Note: the PDK is modified. The flow below ran on IHP SG13G2 with a modified .lib file, in which the cells' delays, pin capacitances and power were randomly rescaled. The results are therefore not those of the original IHP SG13G2. The other PDK files (.lef, .gds, wire RC) are unchanged.

===== config.mk =====
export PLATFORM = ihp-sg13g2
export DESIGN_NAME = multicycle_controller
export DESIGN_NICKNAME = d
export VERILOG_FILES = /design/src/rtl/multicycle_controller.sv
export SDC_FILE = /design/constraint.sdc
export NUM_CORES = 1
export LEC_CHECK = 0
export BUFFER_PORTS_ARGS = -buffer_cell sg13g2_buf_2
export CORE_AREA = 20 20 83 86
export CTS_CLUSTER_DIAMETER = 120
export DETAILED_ROUTE_END_ITERATION = 8
export DIE_AREA = 0 0 103 106
export LIB_FILES = /design/modified/sg13g2_stdcell_typ_1p20V_25C.lib
export PLACE_DENSITY_LB_ADDON = 0.25
export RECOVER_POWER = 25
export SLEW_MARGIN = 20
export SYNTH_ARGS = -nofsm -noshare
export SYNTH_HDL_FRONTEND = slang
export SYNTH_SLANG_ARGS = --single-unit

===== constraint.sdc =====
create_clock -name clk -period 1.26 [get_ports clk]
set_input_delay 0.189 -clock clk [delete_from_list [all_inputs] [get_ports clk]]
set_output_delay 0.189 -clock clk [all_outputs]
set_load 0.03 [all_outputs]

===== src/rtl/multicycle_controller.sv =====
// multicycle_controller: Moore-style control FSM for the multicycle ARM-subset core.
// Sequences fetch/decode/execute/memory/writeback on a shared memory and ALU,
// owns the NZCV flag register and evaluates conditional execution from it.
module multicycle_controller #(
    parameter int ALUC_W      = 2,
    parameter int MEM_WAIT_EN = 0
) (
    input  logic              clk,
    input  logic              rst_n,
    input  logic [3:0]        Cond,
    input  logic [1:0]        Op,
    input  logic [5:0]        Func,
    input  logic [3:0]        Rd,
    input  logic [3:0]        ALUFlags,
    input  logic              mem_ready,
    output logic              PCWrite,
    output logic              AdrSrc,
    output logic              MemWrite,
    output logic              IRWrite,
    output logic [1:0]        ResultSrc,
    output logic              ALUSrcA,
    output logic [1:0]        ALUSrcB,
    output logic [1:0]        ImmSrc,
    output logic [1:0]        RegSrc,
    output logic              RegWrite,
    output logic [ALUC_W-1:0] ALUControl,
    output logic [3:0]        Flags,
    output logic [3:0]        state_dbg
);

    typedef enum logic [3:0] {
        FETCH    = 4'd0,
        DECODE   = 4'd1,
        MEMADR   = 4'd2,
        MEMREAD  = 4'd3,
        MEMWB    = 4'd4,
        MEMWRITE = 4'd5,
        EXECR    = 4'd6,
        EXECI    = 4'd7,
        ALUWB    = 4'd8,
        BRANCH   = 4'd9
    } state_t;

    // EOR and MOV only exist when the ALU control bus is wide enough to name them.
    localparam bit EXT_OPS = (ALUC_W >= 3);

    // Zero-extend or truncate a 3-bit ALU operation code to the configured bus width.
    function automatic logic [ALUC_W-1:0] alu_code(input logic [2:0] code);
        logic [ALUC_W+2:0] wide_v;
        wide_v = {{ALUC_W{1'b0}}, code};
        return wide_v[ALUC_W-1:0];
    endfunction

    // ARM condition-code evaluation against the stored NZCV register.
    function automatic logic cond_check(input logic [3:0] cond, input logic [3:0] nzcv);
        logic n_v, z_v, c_v, v_v;
        logic res_v;
        {n_v, z_v, c_v, v_v} = nzcv;
        case (cond)
            4'b0000: res_v = z_v;
            4'b0001: res_v = ~z_v;
            4'b0010: res_v = c_v;
            4'b0011: res_v = ~c_v;
            4'b0100: res_v = n_v;
            4'b0101: res_v = ~n_v;
            4'b0110: res_v = v_v;
            4'b0111: res_v = ~v_v;
            4'b1000: res_v = c_v & ~z_v;
            4'b1001: res_v = ~c_v | z_v;
            4'b1010: res_v = (n_v == v_v);
            4'b1011: res_v = (n_v != v_v);
            4'b1100: res_v = ~z_v & (n_v == v_v);
            4'b1101: res_v = z_v | (n_v != v_v);
            4'b1110: res_v = 1'b1;
            default: res_v = 1'b0;
        endcase
        return res_v;
    endfunction

    state_t            state_r;
    state_t            next_state_s;
    logic [3:0]        flags_r;
    logic              cond_ex_s;
    logic              mem_ok_s;
    logic [ALUC_W-1:0] alu_cmd_s;
    logic              cmd_ok_s;
    logic              cmd_cmp_s;
    logic              flag_we_s;
    logic              pc_write_s;
    logic              mem_write_s;
    logic              ir_write_s;
    logic              reg_write_s;
    logic              adr_src_s;
    logic [1:0]        result_src_s;
    logic              alu_src_a_s;
    logic [1:0]        alu_src_b_s;
    logic [ALUC_W-1:0] alu_control_s;

    assign cond_ex_s = cond_check(Cond, flags_r);
    assign mem_ok_s  = (MEM_WAIT_EN != 0) ? mem_ready : 1'b1;

    // Decode the data-processing cmd field into an ALU op, a supported flag and CMP detection.
    always_comb begin
        alu_cmd_s = alu_code(3'd0);
        cmd_ok_s  = 1'b1;
        cmd_cmp_s = 1'b0;
        case (Func[4:1])
            4'b0100: alu_cmd_s = alu_code(3'd0);
            4'b0010: alu_cmd_s = alu_code(3'd1);
            4'b0000: alu_cmd_s = alu_code(3'd2);
            4'b1100: alu_cmd_s = alu_code(3'd3);
            4'b1010: begin
                alu_cmd_s = alu_code(3'd1);
                cmd_cmp_s = 1'b1;
            end
            4'b0001: begin
                if (EXT_OPS) begin
                    alu_cmd_s = alu_code(3'd4);
                end else begin
                    cmd_ok_s = 1'b0;
                end
            end
            4'b1101: begin
                if (EXT_OPS) begin
                    alu_cmd_s = alu_code(3'd5);
                end else begin
                    cmd_ok_s = 1'b0;
                end
            end
            default: cmd_ok_s = 1'b0;
        endcase
    end

    // Flags are captured at the end of an executed, supported data-processing op that sets them.
    always_comb begin
        if ((state_r == EXECR) || (state_r == EXECI)) begin
            flag_we_s = cond_ex_s & cmd_ok_s & (Func[0] | cmd_cmp_s);
        end else begin
            flag_we_s = 1'b0;
        end
    end

    // State register.
    always_ff @(posedge clk or negedge rst_n) begin
        if (!rst_n) begin
            state_r <= FETCH;
        end else begin
            state_r <= next_state_s;
        end
    end

    // NZCV register.
    always_ff @(posedge clk or negedge rst_n) begin
        if (!rst_n) begin
            flags_r <= 4'b0000;
        end else if (flag_we_s) begin
            flags_r <= ALUFlags;
        end else begin
            flags_r <= flags_r;
        end
    end

    // Next-state and per-state control decode; every output starts from its idle value.
    always_comb begin
        next_state_s  = FETCH;
        pc_write_s    = 1'b0;
        mem_write_s   = 1'b0;
        ir_write_s    = 1'b0;
        reg_write_s   = 1'b0;
        adr_src_s     = 1'b0;
        result_src_s  = 2'b00;
        alu_src_a_s   = 1'b0;
        alu_src_b_s   = 2'b00;
        alu_control_s = alu_code(3'd0);
        case (state_r)
            FETCH: begin
                alu_src_a_s  = 1'b1;
                alu_src_b_s  = 2'b10;
                result_src_s = 2'b10;
                ir_write_s   = mem_ok_s;
                pc_write_s   = mem_ok_s;
                next_state_s = mem_ok_s ? DECODE : FETCH;
            end
            DECODE: begin
                alu_src_a_s = 1'b1;
                alu_src_b_s = 2'b10;
                if (!cond_ex_s || (Op == 2'b11)) begin
                    next_state_s = FETCH;
                end else if (Op == 2'b00) begin
                    next_state_s = Func[5] ? EXECI : EXECR;
                end else if (Op == 2'b01) begin
                    next_state_s = MEMADR;
                end else begin
                    next_state_s = BRANCH;
                end
            end
            EXECR, EXECI: begin
                alu_src_a_s   = 1'b1;
                alu_src_b_s   = (state_r == EXECI) ? 2'b01 : 2'b00;
                alu_control_s = alu_cmd_s;
                next_state_s  = (cmd_ok_s && !cmd_cmp_s) ? ALUWB : FETCH;
            end
            ALUWB: begin
                result_src_s = 2'b00;
                reg_write_s  = (Rd != 4'd15);
                pc_write_s   = (Rd == 4'd15);
                next_state_s = FETCH;
            end
            MEMADR: begin
                alu_src_a_s   = 1'b1;
                alu_src_b_s   = 2'b01;
                alu_control_s = Func[3] ? alu_code(3'd0) : alu_code(3'd1);
                next_state_s  = Func[0] ? MEMREAD : MEMWRITE;
            end
            MEMREAD: begin
                adr_src_s    = 1'b1;
                next_state_s = mem_ok_s ? MEMWB : MEMREAD;
            end
            MEMWB: begin
                result_src_s = 2'b01;
                reg_write_s  = (Rd != 4'd15);
                pc_write_s   = (Rd == 4'd15);
                next_state_s = FETCH;
            end
            MEMWRITE: begin
                adr_src_s    = 1'b1;
                mem_write_s  = 1'b1;
                next_state_s = mem_ok_s ? FETCH : MEMWRITE;
            end
            BRANCH: begin
                alu_src_a_s  = 1'b0;
                alu_src_b_s  = 2'b01;
                result_src_s = 2'b10;
                pc_write_s   = 1'b1;
                next_state_s = FETCH;
            end
            default: next_state_s = FETCH;
        endcase
    end

    // Write enables are held off combinationally while reset is asserted.
    assign PCWrite    = pc_write_s  & rst_n;
    assign IRWrite    = ir_write_s  & rst_n;
    assign RegWrite   = reg_write_s & rst_n;
    assign MemWrite   = mem_write_s & rst_n;
    assign AdrSrc     = adr_src_s;
    assign ResultSrc  = result_src_s;
    assign ALUSrcA    = alu_src_a_s;
    assign ALUSrcB    = alu_src_b_s;
    assign ALUControl = alu_control_s;
    assign ImmSrc     = Op;
    assign RegSrc     = {(Op == 2'b01), (Op == 2'b10)};
    assign Flags      = flags_r;
    assign state_dbg  = state_r;

endmodule

===== ihp-sg13g2_excerpts/config.mk =====
# Some lines of ihp-sg13g2/config.mk
# The design's config.mk overrides what is set with ?=.
export DONT_USE_CELLS += \
sg13g2_lgcp_1 \
sg13g2_sighold \
sg13g2_slgcp_1 \
sg13g2_dfrbp_2
export MIN_ROUTING_LAYER    ?= Metal2
export MAX_ROUTING_LAYER    ?= Metal5

===== ihp-sg13g2_excerpts/tech.lef =====
# Some lines of ihp-sg13g2/lef/sg13g2_tech.lef
LAYER Metal1
  TYPE ROUTING ;
  DIRECTION HORIZONTAL ;
  PITCH 0.42 ;
  WIDTH 0.16 ;
END Metal1
LAYER Metal2
  TYPE ROUTING ;
  DIRECTION VERTICAL ;
  PITCH 0.48 ;
  WIDTH 0.20 ;
END Metal2
LAYER Metal3
  TYPE ROUTING ;
  DIRECTION HORIZONTAL ;
  PITCH 0.42 ;
  WIDTH 0.20 ;
END Metal3
LAYER Metal4
  TYPE ROUTING ;
  DIRECTION VERTICAL ;
  PITCH 0.48 ;
  WIDTH 0.20 ;
END Metal4
LAYER Metal5
  TYPE ROUTING ;
  DIRECTION HORIZONTAL ;
  PITCH 0.42 ;
  WIDTH 0.20 ;
END Metal5
# Some lines of ihp-sg13g2/lef/sg13g2_stdcell.lef
SITE CoreSite
  CLASS CORE ;
  SIZE 0.48 BY 3.78 ;
END CoreSite

===== ihp-sg13g2_excerpts/setRC.tcl =====
# Some lines of ihp-sg13g2/setRC.tcl
# Resistance in kohm and capacitance in pF, per um of wire. Final timing uses extracted values instead.
set_layer_rc -layer Metal2 -resistance 2.53519E-03 -capacitance 1.69121E-04
set_layer_rc -layer Metal3 -resistance 1.54329E-03 -capacitance 1.82832E-04
set_layer_rc -layer Metal4 -resistance 6.31424E-04 -capacitance 1.66454E-04
set_layer_rc -layer Metal5 -resistance 6.84051E-04 -capacitance 8.57431E-05
set_wire_rc -signal -resistance 2.07259E-03 -capacitance 1.73072E-04
set_wire_rc -clock -resistance 2.48603E-03 -capacitance 1.44812E-04

===== ihp-sg13g2_excerpts/modified/cells.lib =====
/* modified .lib: these are not the original PDK's values */
/* Excerpt of the modified library that the flow read. It holds, for a selection of cell families,
   the type with the most instances after synthesis of the first run. It also covers part of the
   worst setup path after synthesis of the first run. Some of that path's arcs have their delay
   table, with only the index points near the path's slews and loads. Where several tables fit an
   arc's edges, the slowest sets its delay; tables that set no delay on this path are left out. The
   other tables are samples, cut to their first index points. Everything else is left out. */
/* /design/modified/sg13g2_stdcell_typ_1p20V_25C.lib (modified) */
library (sg13g2_stdcell_typ_1p20V_25C) {
  delay_model : table_lookup;
  capacitive_load_unit (1,pf);
  leakage_power_unit : "1pW";
  time_unit : "1ns";
  voltage_unit : "1V";
  nom_voltage : 1.2;
  power_lut_template (POWER_7x7ds1) {
    variable_1 : input_transition_time;
    variable_2 : total_output_net_capacitance;
  }
  lu_table_template (TIMING_DELAY_7x7ds1) {
    variable_1 : input_net_transition;
    variable_2 : total_output_net_capacitance;
  }
  power_lut_template (passive_POWER_7x1ds1) {
    variable_1 : input_transition_time;
  }
  cell (sg13g2_a21oi_1) {
    area : 9.072;
    cell_leakage_power : 65.2519;
    pin (Y) {
      direction : "output";
      function : "!((A1*A2)+B1)";
      timing () {
        related_pin : "A1";
        timing_sense : negative_unate;
        timing_type : combinational;
        cell_rise (TIMING_DELAY_7x7ds1) {
          index_1 ("0.0186, 0.0966, 0.174");
          index_2 ("0.001, 0.0234");
          values ( \
            "0.0417501, 0.159046", \
            "0.0646565, 0.187934", \
            "0.0771956, 0.212222" \
          );
        }
      }
    }
    pin (A1) {
      direction : "input";
      capacitance : 0.00271253;
      rise_capacitance : 0.00268733;
      fall_capacitance : 0.00273773;
    }
    pin (A2) {
      direction : "input";
      capacitance : 0.00274454;
      rise_capacitance : 0.00278624;
      fall_capacitance : 0.00270284;
    }
    pin (B1) {
      direction : "input";
      capacitance : 0.00259046;
      rise_capacitance : 0.00265392;
      fall_capacitance : 0.00252701;
    }
  }
  cell (sg13g2_and3_1) {
    area : 12.7008;
    cell_leakage_power : 63.0647;
    pin (X) {
      direction : "output";
      function : "(A*B*C)";
      timing () {
        related_pin : "A";
        timing_sense : positive_unate;
        timing_type : combinational;
        cell_rise (TIMING_DELAY_7x7ds1) {
          index_1 ("0.0186, 0.0966");
          index_2 ("0.001, 0.0234");
          values ( \
            "0.106082, 0.195299", \
            "0.143606, 0.233425" \
          );
        }
      }
    }
    pin (A) {
      direction : "input";
      capacitance : 0.00289072;
      rise_capacitance : 0.0028826;
      fall_capacitance : 0.00289883;
    }
    pin (B) {
      direction : "input";
      capacitance : 0.00286643;
      rise_capacitance : 0.00291444;
      fall_capacitance : 0.00281841;
    }
    pin (C) {
      direction : "input";
      capacitance : 0.00287563;
      rise_capacitance : 0.00293734;
      fall_capacitance : 0.00281392;
    }
  }
  cell (sg13g2_buf_1) {
    area : 7.2576;
    cell_leakage_power : 62.8807;
    pin (X) {
      direction : "output";
      function : "A";
      timing () {
        related_pin : "A";
        timing_sense : positive_unate;
        timing_type : combinational;
        cell_rise (TIMING_DELAY_7x7ds1) {
          index_1 ("0.0186, 0.0966");
          index_2 ("0.001, 0.0234");
          values ( \
            "0.0482099, 0.111856", \
            "0.0804851, 0.144751" \
          );
        }
      }
    }
    pin (A) {
      direction : "input";
      capacitance : 0.00278397;
      rise_capacitance : 0.00282006;
      fall_capacitance : 0.00274788;
    }
  }
  cell (sg13g2_dfrbpq_1) {
    area : 48.9888;
    cell_leakage_power : 245.048;
    pin (Q) {
      direction : "output";
      function : "IQ";
      timing () {
        related_pin : "CLK";
        timing_sense : non_unate;
        timing_type : rising_edge;
        cell_rise (TIMING_DELAY_7x7ds1) {
          index_1 ("0.0186, 0.0966, 0.174");
          index_2 ("0.0234, 0.039, 0.0648, 0.108");
          values ( \
            "0.285807, 0.341685, 0.434397, 0.588606", \
            "0.335016, 0.391043, 0.483293, 0.637604", \
            "0.367973, 0.423986, 0.516222, 0.670485" \
          );
        }
      }
    }
    pin (CLK) {
      direction : "input";
      capacitance : 0.0026312;
      rise_capacitance : 0.00282088;
      fall_capacitance : 0.00240989;
      internal_power () {
        rise_power (passive_POWER_7x1ds1) {
          index_1 ("0.0186, 0.0966, 0.174");
          values ( \
            "0.0143608, 0.0138587, 0.013893" \
          );
        }
      }
    }
    pin (D) {
      direction : "input";
      capacitance : 0.00134864;
      rise_capacitance : 0.00133905;
      fall_capacitance : 0.00135823;
    }
    pin (RESET_B) {
      direction : "input";
      capacitance : 0.00483233;
      rise_capacitance : 0.00484176;
      fall_capacitance : 0.00482446;
    }
    ff (IQ,IQN) {
      clear : "RESET_B'";
      clocked_on : "CLK";
      next_state : "D";
    }
  }
  cell (sg13g2_inv_1) {
    area : 5.4432;
    cell_leakage_power : 23.9412;
    pin (Y) {
      direction : "output";
      function : "!(A)";
      timing () {
        related_pin : "A";
        timing_sense : negative_unate;
        timing_type : combinational;
        cell_rise (TIMING_DELAY_7x7ds1) {
          index_1 ("0.0186, 0.0966");
          index_2 ("0.001, 0.0234, 0.039");
          values ( \
            "0.0236494, 0.0976314, 0.147358", \
            "0.0458084, 0.146486, 0.198193" \
          );
        }
      }
    }
    pin (A) {
      direction : "input";
      capacitance : 0.00295347;
      rise_capacitance : 0.00300678;
      fall_capacitance : 0.00290018;
    }
  }
  cell (sg13g2_mux2_1) {
    area : 18.144;
    cell_leakage_power : 103.462;
    pin (X) {
      direction : "output";
      function : "(!S*A0)+(S*A1)";
      timing () {
        related_pin : "S";
        timing_sense : negative_unate;
        timing_type : combinational;
        when : "(A0 * !A1)";
        cell_rise (TIMING_DELAY_7x7ds1) {
          index_1 ("0.0186, 0.0966, 0.174");
          index_2 ("0.001, 0.0234");
          values ( \
            "0.109784, 0.175564", \
            "0.14142, 0.207299", \
            "0.161094, 0.226948" \
          );
        }
        cell_fall (TIMING_DELAY_7x7ds1) {
          index_1 ("0.174, 0.3294, 0.6408");
          index_2 ("0.001, 0.0234, 0.039");
          values ( \
            "0.183603, 0.246195, 0.280773", \
            "0.212593, 0.275275, 0.309758", \
            "0.254996, 0.317701, 0.352274" \
          );
        }
      }
    }
    pin (A0) {
      direction : "input";
      capacitance : 0.00308641;
      rise_capacitance : 0.00313354;
      fall_capacitance : 0.00303927;
    }
    pin (A1) {
      direction : "input";
      capacitance : 0.00320192;
      rise_capacitance : 0.00324886;
      fall_capacitance : 0.00315498;
    }
    pin (S) {
      direction : "input";
      capacitance : 0.00560584;
      rise_capacitance : 0.00565721;
      fall_capacitance : 0.00555447;
    }
  }
  cell (sg13g2_nand3_1) {
    area : 9.072;
    cell_leakage_power : 64.5168;
    pin (Y) {
      direction : "output";
      function : "!(A*B*C)";
      timing () {
        related_pin : "A";
        timing_sense : negative_unate;
        timing_type : combinational;
        cell_rise (TIMING_DELAY_7x7ds1) {
          index_1 ("0.0186, 0.0966");
          index_2 ("0.001, 0.0234, 0.039");
          values ( \
            "0.0189578, 0.0661465, 0.0981432", \
            "0.0364777, 0.0979523, 0.130978" \
          );
        }
      }
      internal_power () {
        related_pin : "C";
        rise_power (POWER_7x7ds1) {
          index_1 ("0.0186, 0.0966");
          index_2 ("0.001, 0.0234, 0.039");
          values ( \
            "0.00367882, 0.00369747, 0.0036355", \
            "0.00334672, 0.00353057, 0.0035215" \
          );
        }
      }
    }
    pin (A) {
      direction : "input";
      capacitance : 0.00270698;
      rise_capacitance : 0.0027408;
      fall_capacitance : 0.00267317;
    }
    pin (B) {
      direction : "input";
      capacitance : 0.00282892;
      rise_capacitance : 0.00292802;
      fall_capacitance : 0.00272983;
    }
    pin (C) {
      direction : "input";
      capacitance : 0.00280042;
      rise_capacitance : 0.00291423;
      fall_capacitance : 0.0026866;
    }
  }
  cell (sg13g2_nor2_1) {
    area : 7.2576;
    pin (Y) {
      direction : "output";
      function : "!(A+B)";
      timing () {
        related_pin : "A";
        timing_sense : negative_unate;
        timing_type : combinational;
        cell_fall (TIMING_DELAY_7x7ds1) {
          index_1 ("0.0186, 0.0966");
          index_2 ("0.001, 0.0234");
          values ( \
            "0.0196147, 0.0597944", \
            "0.0401206, 0.0961327" \
          );
        }
      }
    }
    pin (A) {
      direction : "input";
      capacitance : 0.00343597;
      rise_capacitance : 0.00340376;
      fall_capacitance : 0.00346817;
    }
    pin (B) {
      direction : "input";
      capacitance : 0.00329854;
      rise_capacitance : 0.00338183;
      fall_capacitance : 0.00321523;
    }
  }
  cell (sg13g2_nor2b_1) {
    area : 9.072;
    cell_leakage_power : 57.3135;
    pin (Y) {
      direction : "output";
      function : "!(A+!B_N)";
    }
    pin (A) {
      direction : "input";
      capacitance : 0.00330353;
      rise_capacitance : 0.00338704;
      fall_capacitance : 0.00322003;
    }
    pin (B_N) {
      direction : "input";
      capacitance : 0.0025605;
      rise_capacitance : 0.00259463;
      fall_capacitance : 0.00252639;
    }
  }
  cell (sg13g2_o21ai_1) {
    area : 9.072;
    cell_leakage_power : 55.7216;
    pin (Y) {
      direction : "output";
      function : "!((A1+A2)*B1)";
      timing () {
        related_pin : "A1";
        timing_sense : negative_unate;
        timing_type : combinational;
        cell_rise (TIMING_DELAY_7x7ds1) {
          index_1 ("0.0186, 0.0966, 0.174");
          index_2 ("0.001, 0.0234, 0.039");
          values ( \
            "0.0681783, 0.2281, 0.337604", \
            "0.0972553, 0.261153, 0.370945", \
            "0.116162, 0.28944, 0.399635" \
          );
        }
      }
      internal_power () {
        related_pin : "B1";
        rise_power (POWER_7x7ds1) {
          index_1 ("0.0186, 0.0966");
          index_2 ("0.001, 0.0234");
          values ( \
            "0.00260647, 0.00339688", \
            "0.00237043, 0.00303362" \
          );
        }
      }
    }
    pin (A1) {
      direction : "input";
      capacitance : 0.00320297;
      rise_capacitance : 0.00329097;
      fall_capacitance : 0.00311497;
    }
    pin (A2) {
      direction : "input";
      capacitance : 0.00317357;
      rise_capacitance : 0.00335116;
      fall_capacitance : 0.00299598;
    }
    pin (B1) {
      direction : "input";
      capacitance : 0.00304915;
      rise_capacitance : 0.00313464;
      fall_capacitance : 0.00296366;
    }
  }
  cell (sg13g2_or2_1) {
    area : 9.072;
    cell_leakage_power : 83.8734;
    pin (X) {
      direction : "output";
      function : "(A+B)";
      timing () {
        related_pin : "A";
        timing_sense : positive_unate;
        timing_type : combinational;
        cell_rise (TIMING_DELAY_7x7ds1) {
          index_1 ("0.0186, 0.0966");
          index_2 ("0.001, 0.0234");
          values ( \
            "0.069331, 0.150479", \
            "0.115042, 0.196834" \
          );
        }
      }
    }
    pin (A) {
      direction : "input";
      capacitance : 0.00251812;
      rise_capacitance : 0.00250849;
      fall_capacitance : 0.00252775;
    }
    pin (B) {
      direction : "input";
      capacitance : 0.00234306;
      rise_capacitance : 0.00239594;
      fall_capacitance : 0.00229018;
    }
  }
  cell (sg13g2_xnor2_1) {
    area : 14.5152;
    cell_leakage_power : 103.227;
    pin (Y) {
      direction : "output";
      function : "!(A^B)";
    }
    pin (A) {
      direction : "input";
      capacitance : 0.00477852;
      rise_capacitance : 0.00480673;
      fall_capacitance : 0.00475031;
    }
    pin (B) {
      direction : "input";
      capacitance : 0.00432506;
      rise_capacitance : 0.00434317;
      fall_capacitance : 0.00430696;
    }
  }
  cell (sg13g2_xor2_1) {
    area : 14.5152;
    pin (X) {
      direction : "output";
      function : "(A^B)";
      timing () {
        related_pin : "A";
        timing_sense : positive_unate;
        timing_type : combinational;
        when : "!B";
        cell_rise (TIMING_DELAY_7x7ds1) {
          index_1 ("0.174, 0.3294");
          index_2 ("0.001, 0.0234");
          values ( \
            "0.0935284, 0.186275", \
            "0.119234, 0.211471" \
          );
        }
      }
    }
    pin (A) {
      direction : "input";
      capacitance : 0.00488348;
      rise_capacitance : 0.0049416;
      fall_capacitance : 0.00482535;
    }
    pin (B) {
      direction : "input";
      capacitance : 0.00436527;
      rise_capacitance : 0.00443425;
      fall_capacitance : 0.00429628;
    }
  }
}

# results with the modified .lib
Use of the excerpt's cells after synthesis of the first run
instances and area
  cell type                      number  total area (µm²)
  o21ai_1                        11      99.8
  nand3_1                        10      90.7
  nor2b_1                        9       81.6
  dfrbpq_1                       8       391.9
  nor2_1                         8       58.1
  a21oi_1                        6       54.4
  buf_1                          6       43.5
  mux2_1                         5       90.7
  inv_1                          4       21.8
  xnor2_1                        3       43.5
  and3_1                         2       25.4
  xor2_1                         1       14.5
  or2_1                          1       9.1
  types not in the excerpt (14)  27      317.5
  all cells                      101     1342.6

Slew, load and delay along the worst setup path after synthesis of the first run
No wires, ideal clock.

start of the path
  kind = register to register
  launch clock arrival = 0.0000 ns

arc by arc
  cell type  pins    transitions  input slew (ns)  load (pF)  cell delay (ns)
  dfrbpq_1   CLK->Q  rise->rise   0.0000           0.0413     0.3381
  xor2_1     A->X    rise->rise   0.2254           0.0108     0.1427
  nor3_2     C->Y    rise->fall   0.0934           0.0056     0.0391
  mux2_1     S->X    fall->rise   0.0503           0.0067     0.1394
  nor2_1     A->Y    rise->fall   0.0443           0.0031     0.0306
  o21ai_1    A1->Y   fall->rise   0.0264           0.0226     0.2259
  mux2_1     S->X    rise->fall   0.2597           0.0014     0.2006

end of the path
  arrival = 1.1164 ns
  data required time = 1.1013 ns
  slack = -0.0151 ns

# results with the modified .lib
==> results.ini, run 1 <==
[run_status]
result_of_the_run=finished clean

[sta]
worst_clock_skew_ns=0.001529
max_clock_freq_mhz=822.4
timing_worst_slew_pin_value_ns=0.2010
fanout_violations=0
fin_crit_ns=1.216
timing.final.max_slew_violations=0
finalHoldViolations=0
grt_setup_unrepaired=yes
finalSetupViolations=0
final.setup.tns_ns=0
max-slew-margin-rel_pct=91.98
final.period_utilization_pct=96.50

[worst_setup_path]
critical_path_cell_count=7
reg2reg_setup_slack_ns=0.04
rr_startpoint=Flags[3]
critPathKind=register to register
crit_chain=mux4_1 -> xnor2_1 -> o21ai_1 -> nand3_1 -> o21ai_1 -> buf_2 -> mux2_1
timing.critical_path.max_delay_family=multiplexers
worstPathMaxFanout=4
r2r_cells=7
path_common_cell=sg13g2_o21ai_1
path_buf_inv=1
endpoint_kind=register
regToRegEndpoint=Flags[3]
worst_ep_arrival_time_ns=1.21
cpPeakStageDelay_ns=0.26
crit_path_start_kind=register
cp_slowest_cell=sg13g2_dfrbpq_2
critPathRequiredTime_ns=1.26

[die]
die-height_um=106
fp.coreArea_sq_um=3774
starting_density_of_the_core_pct=35.58
die_x_um=103
ioPinCount=47
core.rowCount=16
die_area_sq_um=10920
floorplan.tapcells=0

[clocking]
clock_tree.htree_level_count=1
clkSinkCount=8
cts-hold-fix-buffers=0
clk_pin_slew_ns=0.04
cts_buffer_depth=2
cts_root_buffer=sg13g2_buf_2
skew_pair_late_insertion_delay_ns=0.14
cts_buffers=3
cts_tree=built

[global_routing]
first_pass_grt_wire_length_um=5644
grt_remaining_overflow=0
number_of_global_route_vias_before_repair=869
antenna_found_initial=0
grt.total_usage_pct=4.739
maximum_number_of_pins_on_one_net_before_global_route_repair=9
use_metal4_pct=0
grt_use_metal2_pct=11.59
fraction_of_metal3_tracks_used_by_global_routing_pct=7.900
grt.busiest_layer=Metal2

[detailed_routing]
via_count=863
wl_um=3708
avgViaCountPerCell=5.428
wire_per_inst_um=23.32
ant_nets=0
drc_errors=0
drt-initial-drc-count=36
first_pass_detailed_route_iteration_total=4

[logic_synthesis]
synth_ff_type=sg13g2_dfrbpq_1
flip_flop_and_latch_count_after_synthesis=8
mappedNetlistArea_sq_um=1343
postSynthNetCount=124
synthCells=101
synth.yosys.warnings=1
seq_area_frac_synth_pct=29.19
synth.lib_cells_used.distinct=27
syn-mean-instance-area_sq_um=13.29

[pwr]
power_frac_seq_pct=38.4
clkPwrFrac_pct=7.7
report.power.total_mw=1.520
switching_share_of_total_power_pct=33.31
power_per_cell_area_nw_per_um2=806.0
ir_drop_uv=5243
combinationalPowerShare_pct=53.9
intPower_mw=1.013
leakagePower_nw=48.98
p_sw_uw=506.2

[min_path]
hold_depth=3
whs_endpoint=state_dbg[1]
critical_hold_path_startpoint=Func[0]
holdCritPathClass=input pin to register

[place]
routabilityCongestion=0.5260
io_buffer_count=45
dp_hpwl_um=3142

[cells_and_area]
area_added_between_synthesis_and_finish_pct=40.41
n_fill_cell=246
num_antenna_cells=0
final_nets=184
layout-drive-gt1-share_pct=38.99

[flow_run]
maxCapViolations=0

-- registers in the layout, summed over array words and instances (netlist names) --
register	flops
Flags	4
state_dbg	4
-- worst max path at each step --
stage / slack [ns] / from / endpoint
2_1_floorplan: 0.002 / Flags[3] / Flags[2]
3_3_place_gp: -0.004 / Cond[1] / Flags[1]
3_5_place_dp: -0.06 / Flags[3] / Flags[3]
4_1_cts: 0.005 / state_dbg[1] / ALUControl[1]
5_1_grt: -0.02 / Flags[3] / Flags[3]
6_report: 0.04 / Flags[3] / Flags[3]
-- cells by family (layout without fill, tap and decap cells) --
kind of cell    after synthesis  in the layout  synth area share, %
simple gates                 53             53                37.70
mux                           6              6                9.595
buf+inv                      10             68                4.865
compound gates               20             20                14.32
xor+xnor                      4              4                4.324
flops                         8              8                29.19
-- layer usage --
metal	wire length, um	part of all wire (%)	vias to the layer above
Metal1	-	-	480
Metal2	1965	53	373
Metal3	1710	46	10
Metal4	32	0.86	0
Metal5	0	0	-
-- power groups by stage --
stage / registers (mW) / clock network [mW] / logic [mW]
after CTS: 0.585 / 0.119 / 0.789
after global placement: 0.593 / 0 / 0.767
after global routing: 0.588 / 0.128 / 0.881
after floorplan: 0.629 / 0 / 0.453
after detailed placement: 0.594 / 0 / 0.774
final: 0.584 / 0.117 / 0.819
-- timing repair --
item,in CTS,in global routing
gates resized for setup,1,6
pin swaps,1,3
setup buffers,3,5
setup endpoints to repair,6,9
-- final cells by class --
cell class                 count  area, sq um  share of cell area [%]
sequential                     8        401.0                   21.27
multi-input combinational     83        889.1                   47.16
inverter                       4        23.59                   1.251
timing repair buffer          61        544.3                   28.87
clock buffer                   3        27.22                   1.444
-- layout by cell type, fill, tap and decap left out, drive strengths merged --
| cell type | n |
|---|---|
| a21o | 1 |
| a21oi | 6 |
| a221oi | 1 |
| a22oi | 1 |
| and2 | 2 |
| and3 | 2 |
| buf | 64 |
| dfrbpq | 8 |
| inv | 4 |
| mux2 | 5 |
| mux4 | 1 |
| nand2 | 2 |
| nand2b | 7 |
| nand3 | 10 |
| nand3b | 1 |
| nand4 | 3 |
| nor2 | 8 |
| nor2b | 10 |
| nor3 | 4 |
| nor4 | 3 |
| o21ai | 11 |
| or2 | 1 |
| xnor2 | 3 |
| xor2 | 1 |
-- stage by stage --
stage | cells | hold WS, ns | setup WS, ns | instance area [sq um] | utilization [%]
after floorplan | 101 | 0.2903 | 0.002043 | 1346 | -
after global placement | 149 | 0.3776 | -0.003815 | 1776 | 47.07
after detailed placement | 149 | 0.3784 | -0.06193 | 1776 | 47.07
after CTS | 155 | 0.2215 | 0.004824 | 1829 | 48.46
after global routing | 159 | 0.2201 | -0.02076 | 1885 | 49.95
final | 159 | 0.2269 | 0.04408 | 1885 | 49.95
-- tightest hold or removal path, cell delays in order --
cell and delay (ns):
sg13g2_buf_2 0.07, sg13g2_nand3_1 0.03, sg13g2_o21ai_1 0.04
-- Yosys cell counts (2+ instances only) --
| cell | count | area [sq um] |
|---|---|---|
| sg13g2_a21oi_1 | 6 | 54.43 |
| sg13g2_and2_1 | 2 | 18.14 |
| sg13g2_and3_1 | 2 | 25.40 |
| sg13g2_buf_1 | 6 | 43.55 |
| sg13g2_dfrbpq_1 | 8 | 391.9 |
| sg13g2_inv_1 | 4 | 21.77 |
| sg13g2_mux2_1 | 5 | 90.72 |
| sg13g2_nand2b_1 | 7 | 63.50 |
| sg13g2_nand3_1 | 10 | 90.72 |
| sg13g2_nand4_1 | 3 | 32.66 |
| sg13g2_nor2_1 | 8 | 58.06 |
| sg13g2_nor2b_1 | 9 | 81.65 |
| sg13g2_nor3_1 | 2 | 18.14 |
| sg13g2_nor3_2 | 2 | 32.66 |
| sg13g2_nor4_1 | 3 | 32.66 |
| sg13g2_o21ai_1 | 11 | 99.79 |
| sg13g2_xnor2_1 | 3 | 43.55 |
Note: power is estimated with default switching activity, not from simulation.
==> run 2, diff against run 1 <==
--- a/config.mk
+++ b/config.mk
@@ -6,10 +6,12 @@
 export NUM_CORES = 1
 export LEC_CHECK = 0
 export BUFFER_PORTS_ARGS = -buffer_cell sg13g2_buf_2
-export CORE_AREA = 20 20 83 86
+export CELL_PAD_IN_SITES_DETAIL_PLACEMENT = 1
+export CELL_PAD_IN_SITES_GLOBAL_PLACEMENT = 1
+export CORE_MARGIN = 20
+export CORE_UTILIZATION = 33
 export CTS_CLUSTER_DIAMETER = 120
 export DETAILED_ROUTE_END_ITERATION = 8
-export DIE_AREA = 0 0 103 106
 export LIB_FILES = /design/modified/sg13g2_stdcell_typ_1p20V_25C.lib
 export PLACE_DENSITY_LB_ADDON = 0.25
 export RECOVER_POWER = 25
# results with the modified .lib
==> results.ini, run 2 (synthesis gave the netlist of run 1 again) <==
[sta]
timing.final.max_slew_violations=0
fin_crit_ns=1.226
fin_worst_hold_slack_ns=0.2433
fanout_violations=0
worst_clock_skew_ns=0.003684
finalSetupViolations=0
finalHoldViolations=0
final.period_utilization_pct=97.27
fin_ws_ns=0.03437
max-slew-margin-rel_pct=93.98
max_clock_freq_mhz=815.9
timing_worst_slew_pin_value_ns=0.1510
final.setup.tns_ns=0
grt_setup_unrepaired=yes

[worst_setup_path]
worstPathMaxFanout=4
cpPeakStageDelay_ns=0.27
critical_path_cell_count=7
critPathRequiredTime_ns=1.25
endpoint_kind=register
timing.critical_path.max_delay_family=multiplexers
path_buf_inv=1
r2r_cells=7
crit_chain=mux4_1 -> xnor2_1 -> o21ai_1 -> nand3_1 -> o21ai_1 -> buf_2 -> mux2_1
critPathKind=register to register
cp_slowest_cell=sg13g2_dfrbpq_2
worst_ep_arrival_time_ns=1.22
path_common_cell=sg13g2_o21ai_1
crit_path_start_kind=register

[die]
core.rowCount=16
die-height_um=103.8
ioPinCount=47
floorplan.tapcells=0
fp.coreArea_sq_um=3832
die_area_sq_um=10770
die_x_um=103.8
starting_density_of_the_core_pct=35.04

[cells_and_area]
fin_area_sq_um=1882
area_added_between_synthesis_and_finish_pct=40.13
num_antenna_cells=0
leading_cell_types_in_the_layout_fill_and_taps_excluded=sg13g2_buf_2 (50), sg13g2_buf_1 (16), sg13g2_o21ai_1 (11)
final_nets=186
layout-drive-gt1-share_pct=37.27
final_common_cell=sg13g2_buf_2

[detailed_routing]
wire_per_inst_um=26.07
first_pass_detailed_route_iteration_total=4
avgViaCountPerCell=5.565
via_count=896
drt-initial-drc-count=40
ant_nets=0
wl_um=4197
drc_errors=0

[place]
dp_hpwl_um=3452
io_buffer_count=45
dpl-instance-area_sq_um=1791
pre_cts_slack_ns=-0.02691
routabilityCongestion=0.5449

[clocking]
cts_tree=built
skew_pair_late_insertion_delay_ns=0.15
cts_buffers=3
cts_root_buffer=sg13g2_buf_2
cts_buffer_depth=2
clk_pin_slew_ns=0.04
clkSinkCount=8
clock_tree.htree_level_count=1

[global_routing]
maximum_number_of_pins_on_one_net_before_global_route_repair=9
grt_remaining_overflow=0
first_pass_grt_wire_length_um=6134
number_of_global_route_vias_before_repair=897
grt.total_usage_pct=5.075
antenna_found_initial=0

[pwr]
ir_drop_uv=5671
leakagePower_nw=45.38
power_per_cell_area_nw_per_um2=814.0

[min_path]
hold_depth=2
holdCritPathClass=input pin to register

[run_status]
result_of_the_run=finished clean

[flow_run]
maxCapViolations=0

-- run 2: area by class of cell --
type,instances,area [sq um]
clock buffers,3,27.22
multi-input cells,83,889.1
flip-flops and latches,8,401.0
repair buffers,63,542.5
inverters,4,21.77
fillers,293,1950
-- run 2: metrics by stage --
step / util, % / power, mW / cells
2_1_floorplan: - / 1.081 / 101
3_3_place_gp: 46.73 / 1.374 / 151
3_5_place_dp: 46.73 / 1.389 / 151
4_1_cts: 47.49 / 1.506 / 154
5_1_grt: 49.10 / 1.613 / 161
6_report: 49.10 / 1.532 / 161
-- run 2: worst register-to-register path, stage delays in order, from the launching register on --
cell	delay, ns
sg13g2_dfrbpq_2	0.27
sg13g2_mux4_1	0.19
sg13g2_xnor2_1	0.07
sg13g2_o21ai_1	0.13
sg13g2_nand3_1	0.07
sg13g2_o21ai_1	0.05
sg13g2_buf_2	0.13
sg13g2_mux2_1	0.17
-- run 2: what timing repair did --
action                     CTS  global route
setup buffers                1             7
setup endpoints to repair    6             9
gates resized for setup      0             6
pin swaps                    1             2
hold buffers                 0             0
-- run 2: worst paths after layout --
check	slack (ns)	from	endpoint
min in group asynchronous	0.45	rst_n	Flags[3]
worst min register to register	0.42	Flags[0]	Flags[0]
worst min-delay path	0.24	ALUFlags[2]	Flags[2]
worst max register to register	0.03	Flags[3]	Flags[1]
worst max-delay path	0.03	Flags[3]	Flags[1]
max in group asynchronous	0.76	rst_n	state_dbg[0]
-- run 2: report_power, final --
part           internal (mW)  total (mW)  switching, mW
Sequential             0.551       0.586         0.0348
Combinational          0.389       0.827          0.438
Clock                 0.0681       0.119         0.0504
Total                   1.01        1.53          0.524
-- run 2: metal layers --
metal	routed length (um)	part of all wire [%]	global-route usage (%)	vias to the layer above
Metal4	27	0.64	0	0
Metal3	1541	37	7.162	9
Metal2	2627	63	14.07	403
Metal5	0	0	0	-
Metal1	-	-	-	484
==> run 3, diff against run 2 <==
--- a/config.mk
+++ b/config.mk
@@ -5,11 +5,12 @@
 export SDC_FILE = /design/constraint.sdc
 export NUM_CORES = 1
 export LEC_CHECK = 0
+export ABC_AREA = 1
 export BUFFER_PORTS_ARGS = -buffer_cell sg13g2_buf_2
 export CELL_PAD_IN_SITES_DETAIL_PLACEMENT = 1
 export CELL_PAD_IN_SITES_GLOBAL_PLACEMENT = 1
 export CORE_MARGIN = 20
-export CORE_UTILIZATION = 33
+export CORE_UTILIZATION = 31
 export CTS_CLUSTER_DIAMETER = 120
 export DETAILED_ROUTE_END_ITERATION = 8
 export LIB_FILES = /design/modified/sg13g2_stdcell_typ_1p20V_25C.lib
# results with the modified .lib
==> results.ini, run 3 <==
[run_status]
result_of_the_run=finished clean

[sta]
max_clock_freq_mhz=853.1
fin_ws_ns=0.08778
worst_clock_skew_ns=0.005280
finalHoldViolations=0
final.period_utilization_pct=93.03
timing.final.max_slew_violations=0
timing_worst_slew_pin_value_ns=0.1978
fin_crit_ns=1.172
fanout_violations=0
max-slew-margin-rel_pct=92.11
finalSetupViolations=0

[detailed_routing]
drt-initial-drc-count=20
avgViaCountPerCell=4.983
first_pass_detailed_route_iteration_total=3
wire_per_inst_um=21.71
drc_errors=0
wl_metal4_um=13
detail_route.wirelength.metal2_um=2418
wl_um=3930
via_count=902
metal3_length_um=1498
ant_nets=0

[pwr]
leakagePower_nw=45.72
ir_drop_uv=6670
power_per_cell_area_nw_per_um2=776.6
report.power.total_mw=1.437

[die]
die_x_um=105.3
die-height_um=105.3
core.rowCount=16
floorplan.tapcells=0
fp.coreArea_sq_um=3919
starting_density_of_the_core_pct=33.75
ioPinCount=47
die_area_sq_um=11090

[cells_and_area]
layout-drive-gt1-share_pct=35.36
finalNonFillerCells=181
final_common_cell=sg13g2_buf_2
area_added_between_synthesis_and_finish_pct=39.92
fin_area_sq_um=1851
leading_cell_types_in_the_layout_fill_and_taps_excluded=sg13g2_buf_2 (48), sg13g2_nand2_1 (31), sg13g2_inv_1 (15), sg13g2_nand3_1 (15), sg13g2_buf_1 (13)
post-route-util_pct=47.22
final_nets=205
num_antenna_cells=0

[clocking]
clk_pin_slew_ns=0.05
cts_root_buffer=sg13g2_buf_2
cts_buffer_depth=2
skew_pair_late_insertion_delay_ns=0.15
clock_tree.htree_level_count=1
cts_tree=built
cts-hold-fix-buffers=0
cts_buffers=3
clkSinkCount=8

[logic_synthesis]
post_synthesis_compound_gate_area_fraction_pct=10.70
synth_ff_type=sg13g2_dfrbpq_1
seq_area_frac_synth_pct=29.63
yosys-top-cells-area=sg13g2_dfrbpq_1 (30%), sg13g2_nand2_1 (17%), sg13g2_nand3_1 (10%)
dominant_combinational_cell_family_by_area_after_synthesis=simple AND/OR/NAND/NOR gates
yosys.area.top_type=sg13g2_dfrbpq_1
synth_top_area_share_pct=29.63
mappedNetlistArea_sq_um=1323
flip_flop_and_latch_count_after_synthesis=8
synth.yosys.warnings=1
syn-mean-instance-area_sq_um=10.84
cell_types_with_the_highest_counts_after_synthesis=sg13g2_nand2_1 (31), sg13g2_inv_1 (17), sg13g2_nand3_1 (15)
synth_simple_gate_area_share_pct=46.91
synthMuxAreaShare_pct=0
synth.most_common_cell=sg13g2_nand2_1
synth.lib_cells_used.distinct=21
postSynthNetCount=145
synthCells=122
synth-xor-area-share_pct=2.195

[worst_setup_path]
critPathRequiredTime_ns=1.07
worstPathMaxFanout=4
critPathKind=register to output pin
crit_chain=nor2_1 -> inv_2 -> nor2_2 -> inv_1 -> nor2_1 -> inv_2 -> o21ai_1 -> buf_2
worst_ep_arrival_time_ns=0.98
endpoint_kind=output pin
timing.critical_path.max_delay_family=buffers and inverters
cpPeakStageDelay_ns=0.25
crit_path_start_kind=register
cp_slowest_cell=sg13g2_dfrbpq_2
path_buf_inv=4

[global_routing]
antenna_found_initial=0
maximum_number_of_pins_on_one_net_before_global_route_repair=9
number_of_global_route_vias_before_repair=936
use_metal4_pct=0
first_pass_grt_wire_length_um=5940
grt.busiest_layer=Metal2
grt_remaining_overflow=0
grt_use_metal2_pct=13.56
fraction_of_metal3_tracks_used_by_global_routing_pct=6.707
grt.total_usage_pct=4.834

[place]
dpl-instance-area_sq_um=1747
io_buffer_count=45
pre_cts_slack_ns=0.1423
place_inst=169
routabilityCongestion=0.5173
dp_hpwl_um=3426

[flow_run]
maxCapViolations=0

[min_path]
holdCritPathClass=input pin to register

[run 3: worst register-to-register path: cells and delay by family (launching register included)]
| family | cells | stage delay (ns) |
|---|---|---|
| simple gates | 5 | 0.28 |
| flops | 1 | 0.24 |
| compound gates | 2 | 0.21 |
| buf+inv | 3 | 0.19 |
[run 3: worst paths after layout]
check / to / from / cells past startpoint / slack, ns
worst max-delay path: ALUControl[0] / state_dbg[3] / 8 / 0.09
worst min-delay path: Flags[3] / ALUFlags[3] / 3 / 0.19
worst max register to register: Flags[0] / state_dbg[2] / 10 / 0.20
max in group asynchronous: state_dbg[1] / rst_n / 2 / 0.69
min in group asynchronous: Flags[1] / rst_n / 2 / 0.54
worst min register to register: Flags[1] / Flags[1] / 2 / 0.37
[run 3: power by group]
group | internal (mW) | switching (mW) | total (mW)
sequential | 0.546 | 0.0262 | 0.572
combinational | 0.318 | 0.416 | 0.734
clock | 0.0809 | 0.0501 | 0.131
total | 0.945 | 0.492 | 1.44
[run 3: area by class of cell]
class | count | area, sq um
Timing Repair Buffer | 57 | 495.3
Clock buffer | 4 | 34.47
Fill cell | 339 | 2068
Multi-Input combinational cell | 91 | 794.7
Inverter | 21 | 128.8
Sequential cell | 8 | 397.4
[run 3: routing by layer]
layer   vias to the layer above  share of wire [%]
Metal1                      510                  -
Metal2                      388                 62
Metal3                        4                 38
Metal4                        0               0.33
Metal5                        -                  0
[run 3: cell families after synthesis]
group           Yosys count
buf+inv                  23
xor+xnor                  2
simple gates             74
compound gates           15
flops                     8
[run 3: timing repair]
action	CTS	global route
setup buffers	0	8
gates resized for setup	2	5
gates cloned	0	0
pin swaps	0	1
setup endpoints to repair	1	4
[run 3: metrics by stage]
step	TNS, ns	hold WS (ns)
floorplan	0	0.2844
global placement	0	0.3490
detailed placement	0	0.3517
CTS	0	0.1914
global route	-0.01591	0.1910
finish	0	0.1931
